**src/rtl/aim_pkg.sv**
```systemverilog
// Shared constants and types for the AIM accumulator chain and the stages that
// consume its output.
package aim_pkg;

  localparam int N_FANIN = 20;  // activations per vector (AIM fan-in)
  localparam int SUM_W   = 13;  // signed neuron-sum width
  localparam int ACT_W   = 9;   // signed activation width

  typedef enum logic [0:0] {
    FILL = 1'b0,
    EMIT = 1'b1
  } state_e;

  typedef logic [N_FANIN*ACT_W-1:0] act_vec_t;

endpackage

```
**src/rtl/act_quant.sv**
```systemverilog
// Combinational requantiser: sign-extend, round half up, arithmetic shift, saturate.
// Define ACT_RELU_EN to clamp negative results to zero.
module act_quant
  import aim_pkg::*;
#(
  parameter int IN_W  = SUM_W,
  parameter int OUT_W = ACT_W,
  parameter int SHIFT = 2
) (
  input  logic signed [IN_W-1:0]  sum,
  output logic signed [OUT_W-1:0] act
);

  // One guard bit so that adding the rounding constant can never wrap.
  localparam int EXT_W = IN_W + 1;
  localparam int MAX_I = (1 << (OUT_W - 1)) - 1;
  localparam int MIN_I = -(1 << (OUT_W - 1));
  localparam logic signed [EXT_W-1:0] SAT_MAX = EXT_W'(MAX_I);
  localparam logic signed [EXT_W-1:0] SAT_MIN = EXT_W'(MIN_I);

  logic signed [EXT_W-1:0] ext;
  logic signed [EXT_W-1:0] rounded;
  logic signed [EXT_W-1:0] shifted;
  logic signed [EXT_W-1:0] sat;

  assign ext = {sum[IN_W-1], sum};

  generate
    if (SHIFT > 0) begin : g_round
      localparam logic signed [EXT_W-1:0] HALF = EXT_W'(1) << (SHIFT - 1);
      assign rounded = ext + HALF;
    end else begin : g_no_round
      assign rounded = ext;
    end
  endgenerate

  assign shifted = rounded >>> SHIFT;

  always_comb begin
    // NOTE: every variable written here gets a value first, so no path can
    // leave it holding its old value (which would infer a latch).
    sat = shifted;
    if (shifted > SAT_MAX) begin
      sat = SAT_MAX;
    end else if (shifted < SAT_MIN) begin
      sat = SAT_MIN;
    end
`ifdef ACT_RELU_EN
    if (sat < 0) begin
      sat = '0;
    end
`endif
    act = OUT_W'(sat);
  end

endmodule

```
**src/rtl/neuron_act_pack.sv**
```systemverilog
// Packs requantised neuron sums into N-entry activation vectors with a non-zero
// mask for the next AIM layer. ACT_RELU_EN selects ReLU clamping in act_quant.
module neuron_act_pack
  import aim_pkg::*;
#(
  parameter int N     = N_FANIN,
  parameter int IN_W  = SUM_W,
  parameter int OUT_W = ACT_W,
  parameter int SHIFT = 2
) (
  input  logic                   clk,
  input  logic                   reset,
  input  logic signed [IN_W-1:0] in_sum,
  input  logic                   in_valid,
  input  logic                   in_last,
  output logic                   in_ready,
  output logic [N*OUT_W-1:0]     act_vec,
  output logic [N-1:0]           nz_mask,
  output logic [4:0]             act_count,
  output logic                   out_valid,
  input  logic                   out_ready
);

  localparam int IDX_W = 5;
  localparam logic [IDX_W-1:0] LAST_IDX = IDX_W'(N - 1);
  localparam logic [0:0] ST_FILL = FILL;
  localparam logic [0:0] ST_EMIT = EMIT;

  logic [0:0]              state;
  logic [IDX_W-1:0]        idx;
  logic signed [OUT_W-1:0] q_act;
  logic                    accept;
  logic                    closing;

  act_quant #(
    .IN_W (IN_W),
    .OUT_W(OUT_W),
    .SHIFT(SHIFT)
  ) u_quant (
    .sum(in_sum),
    .act(q_act)
  );

  // Handshake outputs decode straight from the state flop: no input reaches them.
  assign in_ready  = (state == ST_FILL);
  assign out_valid = (state == ST_EMIT);
  assign accept    = in_valid && in_ready;
  assign closing   = in_last || (idx == LAST_IDX);

  always_ff @(posedge clk or posedge reset) begin
    // NOTE: the vector storage is ordinary flops, not a RAM, and must read back
    // as zero after reset, so it is cleared here along with the control state.
    if (reset) begin
      state     <= ST_FILL;
      idx       <= '0;
      act_vec   <= '0;
      nz_mask   <= '0;
      act_count <= '0;
    end else if (state == ST_FILL) begin
      if (accept) begin
        // NOTE: non-blocking assignments here, so idx below still reads its
        // pre-edge value when choosing the slot and computing act_count.
        for (int k = 0; k < N; k++) begin
          if (idx == IDX_W'(k)) begin
            act_vec[k*OUT_W +: OUT_W] <= q_act;
            nz_mask[k]                <= (q_act != '0);
          end
        end
        idx <= idx + 1'b1;
        if (closing) begin
          state     <= ST_EMIT;
          act_count <= idx + 1'b1;
        end
      end
    end else if (out_ready) begin
      // Vector handed over: start the next one from a clean slate.
      state     <= ST_FILL;
      idx       <= '0;
      act_vec   <= '0;
      nz_mask   <= '0;
      act_count <= '0;
    end
  end

endmodule

```
**config.mk**
```make
export PLATFORM = asap7
export DESIGN_NAME = neuron_act_pack
export DESIGN_NICKNAME = d
export VERILOG_FILES = /design/src/rtl/aim_pkg.sv /design/src/rtl/act_quant.sv /design/src/rtl/neuron_act_pack.sv
export SDC_FILE = /design/constraint.sdc
export NUM_CORES = 1
export LEC_CHECK = 0
export BUFFER_PORTS_ARGS = -buffer_cell BUFx2_ASAP7_75t_R
export CORE_UTILIZATION = 35
export CORNER = BC
export DETAILED_ROUTE_END_ITERATION = 12
export GPL_TIMING_DRIVEN = 0
export PLACE_DENSITY = 0.58
export SLEW_MARGIN = 10
export SYNTH_ARGS = -nofsm -noshare
export SYNTH_HDL_FRONTEND = slang
export SYNTH_SLANG_ARGS = --single-unit
```
**constraint.sdc**
```tcl
# times in ps, capacitances in fF
create_clock -name clk -period 490 [get_ports clk]
set_clock_uncertainty 15 [all_clocks]
set_input_delay 49 -clock clk [delete_from_list [all_inputs] [get_ports clk]]
set_output_delay 49 -clock clk [all_outputs]
set_load 3 [all_outputs]
```
==> impl_metrics.csv, run 1 <==
group,metric,value,unit
die,rows,74,
setup_path,reg2reg_slack,226,ps
setup_path,path_max_fanout,10,
logic_synthesis,synthMostInstantiatedCell,"INVx1",
logic_synthesis,synth_common_cells,"INVx1 (227), DFFASRHQNx1 (211), AO21x1 (187), NOR2x1 (80), AND3x1 (74)",
power_and_ir_drop,ir_worst_vdd,3624,uV
timing,final_hold_viol_count,0,
logic_synthesis,yosys.area.top_type,"DFFASRHQNx1",
global_routing,grt_pass1_wl,5705,um
place,place_area,174.1,um^2
timing,min_period,268.4,ps
clocking,clock-sinks,211,
final_layout,n_fill_cell,2200,
min_path,hp-class,"in -> reg",
logic_synthesis,ys_types,37,
final_layout,final_core_util,45.10,%
timing,rsz0062_at_grt,"false",
timing,finalSetupViolations,0,
final_layout,area_delta_synth_final,26.85,%
run,cap_violations,0,
global_routing,grt_max_degree,55,
die,fp.dieW,22.22,um
drt,drt-total-wl,3844,um
drt,drtIter0Drc,262,
drt,drt_drc_violations_left,0,
die,die_area,493.7,um^2
min_path,holdPathEnd,"act_count[3]",
setup_path,cp_data_required_time,426,ps
timing,worstMarginPinSlew,106.6,ps
setup_path,cp_common_cell,"BUFx2",
logic_synthesis,syn_inst,1008,
final_layout,nNetsFinal,1499,
setup_path,critPathKind,"reg -> out",
global_routing,first_global_vias,9852,
power_and_ir_drop,power_density,16660,nW/um^2
drt,routed-wl-m4,419,um
place,place_ws,224.3,ps
drt,vias_per_cell,6.586,
min_path,whs_path_depth,4,
clocking,root_buffer,"BUFx4",
drt,wl_per_cell,2.338,um
clocking,path_clk_slew,12,ps
clocking,cts_tree,"done",
setup_path,worstPathCellList,"BUFx3, INVx2, BUFx2, BUFx2",
clocking,h-tree-depth,1,
setup_path,cp.arrival,204,ps
timing,clock.fmax,3725,MHz
setup_path,end_kind,"primary output",
drt,dr_wl_m3,1796,um
logic_synthesis,synth_top_area_share,55.90,%
logic_synthesis,synthArstFlopShare,100.0,%
logic_synthesis,yosys_most_used_dff,"DFFASRHQNx1",
outcome,outcome,"completed",
global_routing,grt_usage,9.347,%
logic_synthesis,synthesis.area,143.1,um^2
setup_path,reg2reg_to,"nz_mask[7]",
logic_synthesis,yosysWarnings,1,
place,portBuffers,222,
place,hpwl,2827,um
timing,slew-limit-headroom,66.69,%
setup_path,cp_top_family,"buffers and inverters",
timing,period_share,54.78,%
logic_synthesis,seq_area_frac_synth,55.90,%
drt,m2_length,1495,um
setup_path,r2r-start,"idx[1]",
clocking,cts_buffers,26,
clocking,hold_buffers,9,
logic_synthesis,ys_ff_latch,211,
setup_path,slowest_delay,42,ps
final_layout,stdcell_area,181.5,um^2
setup_path,ff2ff_path_depth,6,
clocking,cts_setup_buffers,0,
final_layout,antenna_cells,0,
place,gp_congestion,0.5605,
global_routing,grt_overflow,0,
logic_synthesis,ys_top_cells_by_area,"DFFASRHQNx1 (56%), AO21x1 (11%), INVx1 (6.9%)",
min_path,hold_path.startpoint,"in_last",
die,ios,225,
final_layout,drive_gt1_share,30.35,%
die,die_h,22.22,um
drt,final_antenna_net_count,0,
die,start_util,35.56,%
drt,via_count,10828,
logic_synthesis,postSynthAreaPerCell,0.1420,um^2
timing,tns,0,ps
timing,whs,3.013,ps
timing,maxSlewViolCount,0,
setup_path,critPathLaunchType,"flip-flop",
die,coreArea,402.4,um^2
timing,setup_ws,221.6,ps
clocking,clockBufferDepth,3,
clocking,ctsResizeCount,0,
clocking,clk_latency,74,ps
setup_path,path_buf_inv,4,
setup_path,slowest_stage,"DFFASRHQNx1",
drt,first_pass_iters,4,
power_and_ir_drop,leakage,0.08225,uW
-- per-layer routing --
| metal | track usage [%] | part of all wire, % | vias up |
|---|---|---|---|
| M7 | 0 | 0 | - |
| M1 | - | - | 3892 |
| M3 | 18.24 | 47 | 644 |
| M6 | 0 | 0 | 0 |
| M4 | 3.637 | 11 | 181 |
| M2 | 22.14 | 39 | 6111 |
| M5 | 2.001 | 3.5 | 0 |
-- worst max-delay path by stage --
stage / from / endpoint / depth (start not counted)
after CTS: out_valid / out_valid / 4
after global routing: out_valid / out_valid / 4
after floorplan: reset / act_count[0] / 1
final: out_valid / out_valid / 4
after detailed placement: in_sum[2] / act_vec[45] / 8
after global placement: reset / act_vec[150] / 2
-- power breakdown --
part | internal [uW] | switching [uW]
combinational | 587 | 735
sequential | 972 | 148
clock | 348 | 236
-- logic make-up after synthesis --
group / synth area share [%]
buffers and inverters: 10.06
AO/OA/AOI/OAI: 18.12
XOR/XNOR: 1.243
other: 0.03057
flip-flops: 55.90
AND/OR/NAND/NOR: 14.65
-- flip-flops by register name (all words and copies together) (netlist names) --
register   count
act_count      5
nz_mask       20
out_valid      1
act_vec      180
idx            5
-- placed cells by master (no fill, tap or decap), types with 2 or more instances in the layout --
cell,count
XOR2x2,5
INVx1,226
BUFx6f,2
BUFx3,12
AO22x1,3
AO21x2,8
BUFx12,3
BUFx8,30
DFFASRHQNx1,211
AND3x1,74
NAND2x1,34
AO32x2,14
OA21x2,38
AO211x2,2
XNOR2x2,5
BUFx4,3
TIEHIx1,211
AND4x1,4
OAI21x1,2
BUFx16f,4
NOR2x1,80
OA211x2,3
OR3x1,3
INVx3,2
AO21x1,187
AO22x2,4
AND2x2,33
BUFx2,279
-- stage by stage --
stage / cells / power, uW
after global placement: 1588 / 2463
final: 1644 / 3025
after detailed placement: 1592 / 2460
after floorplan: 1218 / 2045
after global routing: 1644 / 3134
after CTS: 1644 / 3045
-- cell type report --
cell class              instances  area, um^2  area share [%]
well taps                     148       4.316           2.378
clock inverters                 1     0.07290         0.04016
inverters                     228       10.02           5.519
multi-input cells             512       48.67           26.81
plain buffers                  56       4.403           2.426
repair buffers                235       18.12           9.985
tie cells                     211       9.229           5.085
clock buffers                  42       6.692           3.687
flip-flops and latches        211       79.99           44.07
-- tightest hold or removal path, delay by kind of cell --
family / cells / cell delay (ps)
buffers and inverters: 2 / 26
AO/OA/AOI/OAI: 2 / 28
Note: power is estimated with default switching activity, not from simulation.
==> run 2, diff against run 1 <==
- PLACE_DENSITY: 0.58 -> 0.6
- clock period: 490 -> 230 ps (I/O delays scaled with it)
==> impl_metrics.csv, run 2 (synthesis gave the netlist of run 1 again) <==
group,metric,value,unit
final_layout,stdcell_area,184.3,um^2
die,start_util,35.56,%
clocking,clk_latency,73,ps
clocking,h-tree-depth,1,
power_and_ir_drop,combPwrFrac,45.0,%
timing,min_period,225.6,ps
die,fp.dieW,22.22,um
timing,worstMarginPinSlew,195.9,ps
clocking,path_clk_slew,12,ps
global_routing,grt_max_degree,79,
drt,via_count,10827,
timing,slew-limit-headroom,38.79,%
die,die_area,493.7,um^2
final_layout,top_register,"act_vec",
drt,drt_drc_violations_left,0,
setup_path,cp_data_required_time,272,ps
final_layout,area_delta_synth_final,28.82,%
min_path,hp-class,"in -> reg",
global_routing,grt_pass1_wl,5661,um
place,portBuffers,222,
power_and_ir_drop,p_sw,2381,uW
power_and_ir_drop,p_seq_share,37.2,%
power_and_ir_drop,power_density,34770,nW/um^2
power_and_ir_drop,p_int,4027,uW
timing,finalSetupViolations,0,
final_layout,nNetsFinal,1530,
place,gp_congestion,0.5534,
timing,rsz0062_at_grt,"false",
die,rows,74,
drt,wl_per_cell,2.285,um
clocking,clockBufferDepth,3,
outcome,outcome,"completed",
final_layout,antenna_cells,0,
power_and_ir_drop,ir_worst_vdd,7281,uV
run,cap_violations,0,
final_layout,largest_register_ffs,180,
drt,final_antenna_net_count,0,
final_layout,top_regs,"act_vec x180, nz_mask x20",
die,die_h,22.22,um
setup_path,cp.arrival,268,ps
global_routing,grt_usage,9.218,%
setup_path,end_kind,"flip-flop",
timing,period_share,98.10,%
timing,clock.fmax,4432,MHz
power_and_ir_drop,leakage,0.08506,uW
final_layout,drive_gt1_share,32.83,%
place,place_area,174.1,um^2
place,hpwl,2772,um
global_routing,first_global_vias,9772,
timing,maxSlewViolCount,0,
final_layout,final_core_util,45.80,%
drt,first_pass_iters,4,
place,placed_cells,1591,
setup_path,critPathLaunchType,"flip-flop",
final_layout,final_common_cell,"BUFx2",
final_layout,final_cells,1671,
drt,vias_per_cell,6.479,
power_and_ir_drop,total_power,6408,uW
power_and_ir_drop,p_clk_share,17.8,%
setup_path,path_max_fanout,10,
clocking,cts_buffers,26,
final_layout,final_cell_mix,"BUFx2 (283), INVx1 (224), DFFASRHQNx1 (211), TIEHIx1 (211), AO21x1 (175)",
timing,final_hold_viol_count,0,
clocking,clock-sinks,211,
die,ios,225,
setup_path,critPathKind,"reg -> reg",
timing,tns,0,ps
global_routing,grt_overflow,0,
drt,drt-total-wl,3818,um
die,coreArea,402.4,um^2
clocking,root_buffer,"BUFx4",
power_and_ir_drop,p_sw_share,37.16,%
drt,drtIter0Drc,150,
clocking,cts_tree,"done",
==> run 2: path summary, 6_finish.rpt <==
kind,from,to,slack [ps],cells after the start
worst max-delay path,idx[4],act_vec[174],4,6
worst min register to register,act_vec[8],act_vec[8],33,2
max in group asynchronous,reset,act_vec[149],67,10
worst max register to register,idx[4],act_vec[174],4,6
min in group asynchronous,reset,act_vec[54],7,8
worst min-delay path,in_sum[12],act_vec[152],3,5
==> run 2: critical path: stages, from the launching register on <==
cell	delay [ps]
DFFASRHQNx1	55
INVx1	22
AND4x2	37
AO21x2	25
BUFx3	23
AND3x1	20
AO21x1	12
==> run 2: metrics by stage <==
stage	setup slack [ps]	hold slack, ps
after global routing	0.4325	0.08549
after global placement	-25.86	29.03
final	4.370	2.801
after detailed placement	-25.91	10.06
after CTS	0.1723	0.6090
after floorplan	0.3705	13.36
==> run 2: repair_timing <==
item / in CTS / in global routing
cloned: 0 / 1
pin swaps: 1 / 5
hold buffers: 27 / 0
setup buffers: 4 / 10
endpoints found under the hold margin: 183 / 0
setup endpoints to repair: 90 / 80
resized for setup: 18 / 24
==> run 2: cell type report <==
class	count	area [um^2]
Sequential cell	211	79.99
Inverter	228	10.07
Fill cell	2096	218.1
Buffer	55	5.249
Clock buffer	39	5.963
Timing Repair Buffer	266	20.34
Multi-Input combinational cell	513	49.16
Tap cell	148	4.316
Tie cell	211	9.229
==> run 2: power by group through the flow <==
stage | Combinational, uW | Sequential [uW] | Clock [uW]
3_5_place_dp | 2830 | 2410 | 0
3_3_place_gp | 2810 | 2420 | 0
5_1_grt | 3030 | 2410 | 1200
2_1_floorplan | 1970 | 2380 | 0
6_report | 2880 | 2380 | 1140
4_1_cts | 2880 | 2380 | 1160
==> run 2: routing by layer <==
layer / global-route usage [%] / up-vias / routed length [um]
M7: 0 / - / 0
M6: 0 / 0 / 0
M5: 2.018 / 0 / 138
M4: 3.542 / 160 / 408
M3: 17.81 / 645 / 1785
M2: 22.01 / 6071 / 1485
M1: - / 3951 / -
